<file path="config.mk">
export PLATFORM = ihp-sg13g2
export DESIGN_NAME = decoder_hold
export DESIGN_NICKNAME = d
export VERILOG_FILES = /design/src/rtl/decoder_pkg.sv /design/src/rtl/onehot_dec.sv /design/src/rtl/decoder_hold.sv
export SDC_FILE = /design/constraint.sdc
export NUM_CORES = 1
export LEC_CHECK = 0
export ABC_AREA = 1
export BUFFER_PORTS_ARGS = -buffer_cell sg13g2_buf_2
export CAP_MARGIN = 10
export CORE_UTILIZATION = 51
export CTS_CLUSTER_SIZE = 8
export DETAILED_ROUTE_END_ITERATION = 6
export GPL_TIMING_DRIVEN = 0
export PLACE_DENSITY_LB_ADDON = 0.12
export SYNTH_ARGS = -nofsm -noshare
export SYNTH_HDL_FRONTEND = slang
export SYNTH_SLANG_ARGS = --single-unit
</file>
<file path="constraint.sdc">
create_clock -name clk -period 1.1 [get_ports clk]
set_input_delay 0.22 -clock clk [delete_from_list [all_inputs] [get_ports clk]]
set_output_delay 0.22 -clock clk [all_outputs]
set_load 0.1 [all_outputs]
</file>
<file path="src/rtl/decoder_pkg.sv">
// Shared types and helpers for the hold-window one-hot decoder.
package decoder_pkg;

    localparam int CNT_W      = 8;
    localparam int MAX_CODE_W = 8;
    localparam int MAX_OUT_W  = 2 ** MAX_CODE_W;

    typedef enum logic {
        ST_IDLE = 1'b0,
        ST_HOLD = 1'b1
    } state_t;

    // Widest one-hot word; callers slice down to their own output width.
    function automatic logic [MAX_OUT_W-1:0] onehot(input logic [MAX_CODE_W-1:0] code);
        logic [MAX_OUT_W-1:0] word;
        word       = '0;
        word[code] = 1'b1;
        return word;
    endfunction

endpackage

</file>
<file path="src/rtl/onehot_dec.sv">
// Combinational binary-to-one-hot converter, shared by the direct and buffered load paths.
module onehot_dec
    import decoder_pkg::*;
#(
    parameter int CODE_W = 2
) (
    input  logic [CODE_W-1:0]      code,
    output logic [2**CODE_W-1:0]   oh
);

    logic [MAX_OUT_W-1:0] oh_full;
    logic                 unused_bits;

    assign oh_full     = onehot(MAX_CODE_W'(code));
    assign oh          = oh_full[2**CODE_W-1:0];
    assign unused_bits = ^oh_full;

endmodule

</file>
<file path="src/rtl/decoder_hold.sv">
// Registered one-hot decoder: each accepted code is held for HOLD enabled cycles,
// with a one-entry buffer so back-to-back codes show with no gap.
module decoder_hold
    import decoder_pkg::*;
#(
    parameter int CODE_W = 2,
    parameter int HOLD   = 4
) (
    input  logic                 clk,
    input  logic                 rst_n,
    input  logic                 in_valid,
    output logic                 in_ready,
    input  logic [CODE_W-1:0]    code,
    input  logic                 en,
    output logic [2**CODE_W-1:0] out,
    output logic                 out_valid,
    output logic [CNT_W-1:0]     dec_cnt
);

    localparam int OUT_W = 2 ** CODE_W;
    localparam logic [7:0] HCNT_RELOAD = 8'(HOLD - 1);

    state_t              state_q, state_d;
    logic [OUT_W-1:0]    oh_q, oh_d;
    logic [7:0]          hcnt_q, hcnt_d;
    logic [CODE_W-1:0]   buf_code_q, buf_code_d;
    logic                buf_full_q, buf_full_d;
    logic [CNT_W-1:0]    dec_cnt_q, dec_cnt_d;

    logic                accept;
    logic [CODE_W-1:0]   load_code;
    logic [OUT_W-1:0]    load_oh;

    assign in_ready = rst_n && !buf_full_q;
    assign accept   = in_valid && in_ready;

    // A full buffer always wins over a new code, and blocks new accepts anyway.
    assign load_code = buf_full_q ? buf_code_q : code;

    onehot_dec #(
        .CODE_W (CODE_W)
    ) u_onehot_dec (
        .code (load_code),
        .oh   (load_oh)
    );

    always_comb begin
        state_d    = state_q;
        oh_d       = oh_q;
        hcnt_d     = hcnt_q;
        buf_code_d = buf_code_q;
        buf_full_d = buf_full_q;
        dec_cnt_d  = dec_cnt_q;

        case (state_q)
            ST_IDLE: begin
                if (accept) begin
                    oh_d    = load_oh;
                    hcnt_d  = HCNT_RELOAD;
                    state_d = ST_HOLD;
                end
            end
            ST_HOLD: begin
                if (en && hcnt_q == 8'd0) begin
                    dec_cnt_d = dec_cnt_q + CNT_W'(1);
                    if (buf_full_q || accept) begin
                        oh_d       = load_oh;
                        hcnt_d     = HCNT_RELOAD;
                        buf_full_d = 1'b0;
                    end else begin
                        oh_d    = '0;
                        state_d = ST_IDLE;
                    end
                end else begin
                    if (en) begin
                        hcnt_d = hcnt_q - 8'd1;
                    end
                    if (accept) begin
                        buf_code_d = code;
                        buf_full_d = 1'b1;
                    end
                end
            end
            default: state_d = ST_IDLE;
        endcase
    end

    always_ff @(posedge clk) begin
        if (!rst_n) begin
            state_q    <= ST_IDLE;
            oh_q       <= '0;
            hcnt_q     <= '0;
            buf_code_q <= '0;
            buf_full_q <= 1'b0;
            dec_cnt_q  <= '0;
        end else begin
            state_q    <= state_d;
            oh_q       <= oh_d;
            hcnt_q     <= hcnt_d;
            buf_code_q <= buf_code_d;
            buf_full_q <= buf_full_d;
            dec_cnt_q  <= dec_cnt_d;
        end
    end

    assign out       = (rst_n && en) ? oh_q : '0;
    assign out_valid = rst_n && (state_q == ST_HOLD);
    assign dec_cnt   = dec_cnt_q;

endmodule

</file>
==> results.md, run 1 <==
- Number of cells produced by synthesis: 167
- Vias in the first global route: 1,278
- Most instantiated cells after synthesis: 31 x sg13g2_nand2_1, 24 x sg13g2_dfrbpq_1, 22 x sg13g2_nor2_1
- Number of flip-flops and latches in the synthesized netlist: 24
- Routed length on Metal3: 1820 µm
- Worst path buffer plus inverter count: 3
- Max-cap violations: 0
- YS warnings: 1
- Detailed Route Iter0 Violations: 100
- Number of CTS-inserted buffers: 5
- Clock Pin Slew Worst Setup and Hold Paths: 0.08 ns
- Final HPWL from detailed placement: 3290 µm
- Post-layout minimum cycle time: 1.35 ns
- Critical Path Sink Type: flip-flop
- Share of cells above drive strength 1: 0.386
- Maximum number of buffers from clock root to sink: 2
- Pin count of the biggest net entering global routing: 9
- Library cell occupying the most area in the post-synthesis netlist: sg13g2_dfrbpq_1
- Maximum clock rate: 0.741 GHz
- Initial cell density of the core: 0.546
- Leakage dissipation: 0.0812 µW
- WL final: 4920 µm
- Relative slew slack: 0.902
- Detail-routed via count per cell: 5.11
- Number of failing setup endpoints in the final timing report: 23
- Worst-case setup slack after placement: -0.256 ns
- Maximum cell stage delay along the critical path: 0.21 ns
- Hold_buf cts: 0
- Antenna diode instance count: 0
- CP arrival: 1.43 ns
- Syn_area_per_cell: 14.3 µm²
- Post-route setup slack: -0.249 ns
- Crit share post-route: 1.23
- I/O Pins: 20
- Final hold violations: 0
- Wire length on Metal4: 198 µm
- Main synth FF type: sg13g2_dfrbpq_1
- Post-layout nets: 252
- RSZ-0062 raised after global routing: yes
- Area growth from synthesis to layout: 41.1%
- Drt wl/cell: 20.0 µm
- Maximum vdd drop: 4.21 mV
- Final number of max-transition violations: 0
- CTS H-tree lvls: 2
- Family of cells with the greatest summed delay on the critical path: simple AND/OR/NAND/NOR gates
- Overall global routing resource usage: 0.0646
- Final total negative setup slack: -3.73 ns
- Cell area after synthesis: 0.00239 mm²
- Kind of launch point of the worst setup path: flip-flop
- Fin Clk Skew: 0.0129 ns
- Fraction of the yosys area taken by sequential cells: 0.491
- Peak fanout along the critical path: 4
- Area share of the largest cell type after synthesis: 0.491
- Die Outline Area: 0.0107 mm²
- Transition time at the pin with the least slew margin: 0.247 ns
- CP max-delay cell: sg13g2_dfrbpq_2
- Metal2 wire length: 2900 µm
- Cell at the root of the clock tree: sg13g2_buf_2
- Global-route wire length before repair: 7490 µm
- Failing checks: negative setup slack
- First-pass detailed-route iteration total: 4
- Synth cell types: 23
- Final weighted congestion of routability-driven global placement: 0.459
- Later-pin clock latency in the skew report: 0.21 ns
- Status: complete, but fails checks
- Layout filler cell count: 201
- Total number of vias: 1,257
- Global route overflow: 0
- Multi-input logic area: 0.00130 mm²
- Final ANT Viol Nets: 0
- Well-tap cell count: 0
- Number of buffers inserted by port buffering: 18
- Rows: 17
- Class of the tightest hold or removal check: primary input to flip-flop
- Area taken by flip-flops and latches: 0.00119 mm²
- Height of the die: 104 µm
- CTS sink count: 24
- Pins over their fanout limit: 0
- Initial antenna violation count: 0
- CTS tree: built
- Most used standard cell by instance count after synthesis: sg13g2_nand2_1
- Data required time at the worst endpoint: 1.18 ns
- DR DRC count: 0
- Power density cells: 552 mW/mm²
- List of cells traversed by the critical path: nor2_2, nand3_1, nor3_2, buf_1, nand4_1, buf_2, buf_1, nor2_2, and2_1, nor3_2
- Core outline area: 0.00438 mm²
- Cell types occupying the most area after synthesis: sg13g2_dfrbpq_1 49%, sg13g2_nand2_1 9.4%, sg13g2_a21oi_1 6.8%, sg13g2_nor2_1 6.7%, sg13g2_nor2b_1 4.9%
- Category of the most critical setup path: flip-flop to flip-flop
- DIE WIDTH: 104 µm
power by group:
| part | internal [µW] | switching (µW) |
|---|---|---|
| sequential | 1220 | 17.2 |
| clock | 111 | 184 |
| combinational | 137 | 197 |
worst min-delay path: stages:
cell and delay [ns]:
sg13g2_buf_16 0.06, sg13g2_nand2_1 0.05, sg13g2_a21oi_2 0.03
worst paths after layout:
kind,start,end,slack [ns],depth (start not counted)
max reg2reg,hcnt_q[0]$_SDFFE_PN0P_,dec_cnt[2]$_SDFFE_PN0P_,-0.25,10
max,hcnt_q[0]$_SDFFE_PN0P_,dec_cnt[2]$_SDFFE_PN0P_,-0.25,10
min,rst_n,hcnt_q[7]$_SDFFE_PN0P_,0.18,3
min reg2reg,hcnt_q[7]$_SDFFE_PN0P_,hcnt_q[7]$_SDFFE_PN0P_,0.30,2
per-layer routing:
layer	GRT usage	part of all wire	up-vias
Metal1	-	-	694
Metal2	0.174	0.59	540
Metal3	0.0889	0.37	23
Metal4	0.00774	0.040	0
Metal5	0	0	-
cell usage in the layout (no fill, tap or decap), drive strengths merged, types with 5 or more instances in the layout:
master / n
buf: 61
nand2: 34
tiehi: 24
dfrbpq: 24
nor2: 24
a21oi: 19
nor2b: 13
inv: 13
nor3: 10
nand3: 6
o21ai: 5
stage by stage:
step	util	cell area (µm²)	hold WS [ns]	power [µW]	instances
after floorplan	-	2660	0.250	1440	190
after global placement	0.645	2830	0.261	1480	208
after detailed placement	0.652	2850	0.272	1490	212
after CTS	0.745	3260	0.165	1850	245
after global routing	0.771	3380	0.154	1950	246
final	0.771	3380	0.178	1860	246
cell families after synthesis:
kind of cell / count (synthesis) / synth area share
and+or+nand+nor: 95 / 0.336
DFF: 24 / 0.491
xor gates and xnor gates: 5 / 0.0303
AOI/OAI and AO/OA: 24 / 0.0933
buffers and inverters: 18 / 0.0462
other: 1 / 0.00303
sequential cells by signal, summed over array words and instances (netlist names):
| signal | flops |
|---|---|
| dec_cnt | 8 |
| hcnt_q | 8 |
| oh_q | 4 |
| buf_code_q | 2 |
| buf_full_q | 1 |
| state_q | 1 |
area by class of cell:
cell class | count | area share
buffer | 4 | 0.0204
multi-input combinational | 124 | 0.384
tie | 24 | 0.0516
sequential | 24 | 0.351
inverter | 13 | 0.0269
clock buffer | 7 | 0.0177
timing repair buffer | 50 | 0.148
what timing repair did:
| item | in CTS | in global routing |
|---|---|---|
| pin swaps | 19 | 24 |
| gates resized for setup | 31 | 24 |
| endpoints found under the setup margin | 29 | 25 |
| setup buffers | 27 | 5 |
(Power assumes the default switching activity.)
==> inputs of run 2 (changes only) <==
- CORE_UTILIZATION: 51 -> 55
- clock period: 1.1 -> 1.7 ns (I/O delays scaled with it)
==> run 2 against run 1 <==
The run now ends clean. Die area is 4.8% lower. Utilization is 10 points lower. Register-to-register slack better by 0.52 ns. Critical endpoint is now oh_q[3]$_SDFFE_PN0P_. Highest routed layer unchanged.
==> results.md, run 2 (synthesized netlist as in run 1, its figures left out) <==
- DR DRC count: 0 (unchanged)
- Pin count of the biggest net entering global routing: 9 (unchanged)
- Drt wl/cell: 18.2 µm (-9.2%)
- CTS sink count: 24 (unchanged)
- Pins over their fanout limit: 0 (unchanged)
- Overall global routing resource usage: 0.0583 (-0.00635)
- Power density cells: 397 mW/mm² (-28%)
- I/O Pins: 20 (unchanged)
- Number of failing setup endpoints in the final timing report: 0 (-100%)
- Clock Pin Slew Worst Setup and Hold Paths: 0.07 ns (about the same)
- Post-layout nets: 225 (-11%)
- Share of cells above drive strength 1: 0.157 (-0.229)
- Critical Path Sink Type: flip-flop
- Final weighted congestion of routability-driven global placement: 0.478 (+4.2%)
- Global-route wire length before repair: 6670 µm (-11%)
- Transition time at the pin with the least slew margin: 0.217 ns (-0.0296 ns)
- Number of cells upsized or downsized after cts: 0 (-100%)
- Most common cell after layout, fill and taps aside: sg13g2_nand2_1
- Count of buffers added by post-CTS timing repair for setup: 0 (-100%)
- Final total negative setup slack: 0 ns (+3.73 ns)
- Vias in the first global route: 1,204 (-5.8%)
- Later-pin clock latency in the skew report: 0.20 ns (about the same)
- Crit share post-route: 0.839 (-0.387)
- Final number of max-transition violations: 0 (unchanged)
- CP arrival: 1.52 ns (+0.09 ns)
- Number of buffers inserted by port buffering: 18 (unchanged)
- Detail-routed via count per cell: 5.37 (+5.2%)
- Final ANT Viol Nets: 0 (unchanged)
- Category of the most critical setup path: flip-flop to flip-flop
- Antenna diode instance count: 0 (unchanged)
- Final HPWL from detailed placement: 3070 µm (-6.7%)
- Post-route setup slack: 0.273 ns (+0.523 ns)
- Core outline area: 0.00419 mm² (-4.2%)
- Final hold violations: 0 (unchanged)
- Worst-case setup slack after placement: 0.266 ns (+0.522 ns)
- CTS tree: built
- Status: finished clean
- Relative slew slack: 0.913 (+0.0118)
- Die Outline Area: 0.0102 mm² (-4.8%)
- Data required time at the worst endpoint: 1.79 ns (+0.61 ns)
- Max-cap violations: 0 (unchanged)
- Peak fanout along the critical path: 6 (+2)
- Maximum number of buffers from clock root to sink: 2 (unchanged)
- Total number of vias: 1,166 (-7.2%)
- DIE WIDTH: 101 µm (-2.4%)
- Hold_buf cts: 0 (unchanged)
- Cell at the root of the clock tree: sg13g2_buf_2
- Area growth from synthesis to layout: 17.1%
- Rows: 17 (unchanged)
- Detailed Route Iter0 Violations: 69 (-31%)
- Initial cell density of the core: 0.571 (+0.0241)
- Number of CTS-inserted buffers: 5 (unchanged)
- Post-layout minimum cycle time: 1.43 ns (+0.0774 ns)
- CTS H-tree lvls: 2 (unchanged)
- Class of the tightest hold or removal check: flip-flop to flip-flop
- WL final: 3940 µm (-20%)
- Leakage dissipation: 0.0973 µW (+20%)
- Fin Clk Skew: 0.00501 ns (-0.00790 ns)
- Finished Core Util: 0.668 (-0.103)
- Well-tap cell count: 0 (unchanged)
- Maximum vdd drop: 3.74 mV (-11%)
- Global route overflow: 0 (unchanged)
- First-pass detailed-route iteration total: 4 (unchanged)
- Initial antenna violation count: 0 (unchanged)
- Layout filler cell count: 218 (+8.5%)
- Height of the die: 101 µm (-2.4%)
- Kind of launch point of the worst setup path: flip-flop
- Maximum clock rate: 0.701 GHz (-5.4%)
- Most frequent cells in the layout: 31 x sg13g2_nand2_1, 25 x sg13g2_buf_2, 24 x sg13g2_dfrbpq_1, 24 x sg13g2_tiehi, 21 x sg13g2_nor2_1
- RSZ-0062 raised after global routing: no
-- run 2: cell types whose count changed in the layout (fill, tap and decap cells not counted), sizes merged --
cell	change
buf	-29
-- run 2: metrics by stage --
step | power, µW | instance area (µm²) | hold slack, ns | cells
2_1_floorplan | 918 | 2560 | 0.250 | 190
3_3_place_gp | 944 | 2730 | 0.261 | 208
3_5_place_dp | 951 | 2760 | 0.265 | 212
4_1_cts | 1120 | 2800 | 0.280 | 217
5_1_grt | 1160 | 2800 | 0.260 | 217
6_report | 1110 | 2800 | 0.284 | 217
-- run 2: worst max-delay path, cell delays in order (launching register included) --
cell and delay (ns):
sg13g2_dfrbpq_1 0.22, sg13g2_nor2_2 0.10, sg13g2_nand3_1 0.16, sg13g2_nor3_2 0.19
sg13g2_nand3_1 0.18, sg13g2_nor2_2 0.19, sg13g2_a21oi_1 0.12, sg13g2_nor2b_1 0.10
sg13g2_nor3_1 0.05
-- run 2: layer usage --
layer | part of all wire | up-vias | wire length, µm | global-route usage
Metal1 | - | 632 | - | -
Metal2 | 0.54 | 511 | 2150 | 0.158
Metal3 | 0.42 | 23 | 1650 | 0.0840
Metal4 | 0.036 | 0 | 143 | 0.00142
Metal5 | 0 | - | 0 | 0
-- run 2: cell type report --
class,count,area [µm²],share of cell area
flip-flops and latches,24,1180,0.420
multi-input cells,124,1100,0.394
repair buffers,22,192,0.0687
tie cells,24,174,0.0622
inverters,13,70.8,0.0253
clock buffers,5,45.4,0.0162
plain buffers,5,39.9,0.0142
-- run 2: where the power goes --
part           switching (µW)  internal (µW)
combinational            97.0           43.4
clock                     116           59.1
sequential               10.5            786
-- run 2: path summary, 6_finish.rpt --
kind	startpoint	endpoint	slack, ns	cells after the start
worst max-delay path	hcnt_q[0]$_SDFFE_PN0P_	oh_q[3]$_SDFFE_PN0P_	0.27	8
worst min register to register	hcnt_q[7]$_SDFFE_PN0P_	hcnt_q[7]$_SDFFE_PN0P_	0.28	2
worst max register to register	hcnt_q[0]$_SDFFE_PN0P_	oh_q[3]$_SDFFE_PN0P_	0.27	8
worst min-delay path	hcnt_q[7]$_SDFFE_PN0P_	hcnt_q[7]$_SDFFE_PN0P_	0.28	2
==> inputs of run 3 (changes only) <==
- clock period: 1.7 -> 1.5 ns (I/O delays scaled with it)
==> run 3 against run 2 <==
Design area rose by 3.7%. Combinational power grew 32%. Worst setup slack worse by 0.19 ns. Sequential share of layout area decreased by 1.4 points. Sequential cell count is the same. Final cell count rose by 5.1%. Total power increased by 16%. Via count is 3.9% higher. Critical path depth grew 2. Utilization is 2.5 points higher. Worst hold slack got worse by 0.033 ns. Die area stayed put.
==> results.md, run 3 (synthesized netlist as in run 1, its figures left out) <==
- Status: finished clean
- Vias in the first global route: 1,204 (unchanged)
- Area growth from synthesis to layout: 21.4%
- Data required time at the worst endpoint: 1.58 ns (-0.21 ns)
- Total number of vias: 1,212 (+3.9%)
- Rows: 17 (unchanged)
- Detailed Route Iter0 Violations: 86 (+25%)
- Initial cell density of the core: 0.571 (unchanged)
- Height of the die: 101 µm (unchanged)
- Post-route worst hold slack: 0.251 ns (-0.0332 ns)
- Core outline area: 0.00419 mm² (unchanged)
- Depth of the worst register-to-register path: 10 (+2)
- Maximum vdd drop: 3.59 mV (-3.9%)
- Final HPWL from detailed placement: 3070 µm (unchanged)
- Critical Path Sink Type: flip-flop
- Leakage dissipation: 0.0922 µW (-5.2%)
- Worst min-delay path endpoint: hcnt_q[7]$_SDFFE_PN0P_
- Number of buffers inserted by port buffering: 18 (unchanged)
- Metal2 wire length: 2260 µm (+5.1%)
- CP arrival: 1.50 ns (-0.02 ns)
- Post-layout nets: 236 (+4.9%)
- DR DRC count: 0 (unchanged)
- First-pass detailed-route iteration total: 4 (unchanged)
- Most common cell after layout, fill and taps aside: sg13g2_nand2_1
- Antenna diode instance count: 0 (unchanged)
- Maximum clock rate: 0.705 GHz (+0.56%)
- CTS tree: built
- Fin Clk Skew: 0.00697 ns (+0.00196 ns)
- Layout Cells excl Fill: 228 (+5.1%)
- Power density cells: 443 mW/mm² (+12%)
- Detail-routed via count per cell: 5.32 (-1.1%)
- Drt wl/cell: 18.2 µm (+0.10%)
- Total cell area at the placement stage: 0.00276 mm² (unchanged)
- I/O Pins: 20 (unchanged)
- Pin count of the biggest net entering global routing: 9 (unchanged)
- CTS H-tree lvls: 2 (unchanged)
- DIE WIDTH: 101 µm (unchanged)
- Kind of launch point of the worst setup path: flip-flop
- Reg-to-reg slack, setup: 0.08 ns (-0.19 ns)
- Post-layout minimum cycle time: 1.42 ns (-0.00792 ns)
- Clock Pin Slew Worst Setup and Hold Paths: 0.07 ns (about the same)
- Routed length on Metal3: 1680 µm (+1.9%)
- Peak fanout along the critical path: 5 (-1)
- Max-cap violations: 0 (unchanged)
- Post-route standard cell area excluding fillers: 0.00290 mm² (+3.7%)
- Class of the tightest hold or removal check: primary input to flip-flop
- Share of cells above drive strength 1: 0.158 (+0.00121)
- CTS sink count: 24 (unchanged)
- End of the worst register-to-register path: dec_cnt[5]$_SDFFE_PN0P_
- Number of failing setup endpoints in the final timing report: 0 (unchanged)
- Final hold violations: 0 (unchanged)
- Cells on Worst Hold Path: 3 (+1)
- Finished Core Util: 0.692 (+0.0247)
- Global-route wire length before repair: 6670 µm (unchanged)
- WL final: 4140 µm (+5.2%)
- Final ANT Viol Nets: 0 (unchanged)
- Cell at the root of the clock tree: sg13g2_buf_2
- Initial antenna violation count: 0 (unchanged)
- Transition time at the pin with the least slew margin: 0.226 ns (+0.00857 ns)
- Later-pin clock latency in the skew report: 0.20 ns (about the same)
- Hold Path Origin: rst_n
- Reg-to-reg critical path startpoint: hcnt_q[1]$_SDFFE_PN0P_
- Area taken by flip-flops and latches: 0.00118 mm² (+0.15%)
- Wire length on Metal4: 205 µm (+43%)
- Well-tap cell count: 0 (unchanged)
- Cell Count Post-Placement: 212 (unchanged)
- Final weighted congestion of routability-driven global placement: 0.478 (unchanged)
- Die Outline Area: 0.0102 mm² (unchanged)
- Global route overflow: 0 (unchanged)
- Overall global routing resource usage: 0.0583 (unchanged)
- Multi-input logic area: 0.00110 mm² (unchanged)
- Maximum number of buffers from clock root to sink: 2 (unchanged)
- Category of the most critical setup path: flip-flop to flip-flop
- Final number of max-transition violations: 0 (unchanged)
- Pins over their fanout limit: 0 (unchanged)
- Post-route total power: 1290 µW (+16%)
- Number of CTS-inserted buffers: 5 (unchanged)
- Crit share post-route: 0.946 (+0.107)
- Layout filler cell count: 212 (-2.8%)
- Most frequent cells in the layout: 31 x sg13g2_nand2_1, 24 x sg13g2_buf_2, 24 x sg13g2_tiehi
- Relative slew slack: 0.910 (-0.00342)
-- run 3: area by class of cell --
class	count	area share
flip-flops and latches	24	0.405
tie cells	24	0.0600
plain buffers	5	0.0156
repair buffers	33	0.0993
clock buffers	5	0.0156
multi-input cells	124	0.380
inverters	13	0.0244
-- run 3: routing by layer --
| metal | vias up | track usage | part of all wire |
|---|---|---|---|
| Metal5 | - | 0 | 0 |
| Metal4 | 0 | 0.00142 | 0.049 |
| Metal3 | 35 | 0.0840 | 0.41 |
| Metal2 | 526 | 0.158 | 0.54 |
| Metal1 | 651 | - | - |
-- run 3: power by group --
group          switching (µW)  internal [µW]  total (µW)
clock network             131           66.9         198
logic                     119           66.8         186
registers                11.9            892         904
-- run 3: how the worst max path moves through the flow --
stage                            from                      end  slack [ns]  cells after the start
3_5_place_dp   hcnt_q[0]$_SDFFE_PN0P_     oh_q[3]$_SDFFE_PN0P_        0.09                      8
5_1_grt        hcnt_q[1]$_SDFFE_PN0P_  dec_cnt[5]$_SDFFE_PN0P_       -0.05                     10
6_report       hcnt_q[1]$_SDFFE_PN0P_  dec_cnt[5]$_SDFFE_PN0P_        0.08                     10
4_1_cts        hcnt_q[0]$_SDFFE_PN0P_     oh_q[1]$_SDFFE_PN0P_        0.06                      8
2_1_floorplan                   rst_n     oh_q[1]$_SDFFE_PN0P_       0.008                     10
3_3_place_gp   hcnt_q[0]$_SDFFE_PN0P_     oh_q[3]$_SDFFE_PN0P_        0.14                      8
-- run 3: worst max-delay path: stages, from the launching register on --
cell and delay, ns:
sg13g2_dfrbpq_1 0.21, sg13g2_nor2_2 0.11, sg13g2_nand3_1 0.18, sg13g2_nor3_2 0.18
sg13g2_nand3_1 0.15, sg13g2_buf_1 0.11, sg13g2_nor2_2 0.09, sg13g2_buf_8 0.10
sg13g2_nand2b_2 0.06, sg13g2_nand2_1 0.04, sg13g2_nor2b_1 0.08
-- run 3: timing repair --
item	in CTS	in global routing
gates resized for setup	0	2
endpoints found under the setup margin	0	19
hold buffers	0	0
setup buffers	0	11
hold endpoints to repair	0	0
-- run 3: per-stage QoR --
stage,TNS [ns],setup WS [ns]
6_report,0,0.0813
5_1_grt,-0.0725,-0.0475
4_1_cts,0,0.0627
3_5_place_dp,0,0.0873
3_3_place_gp,0,0.144
2_1_floorplan,0,0.00770
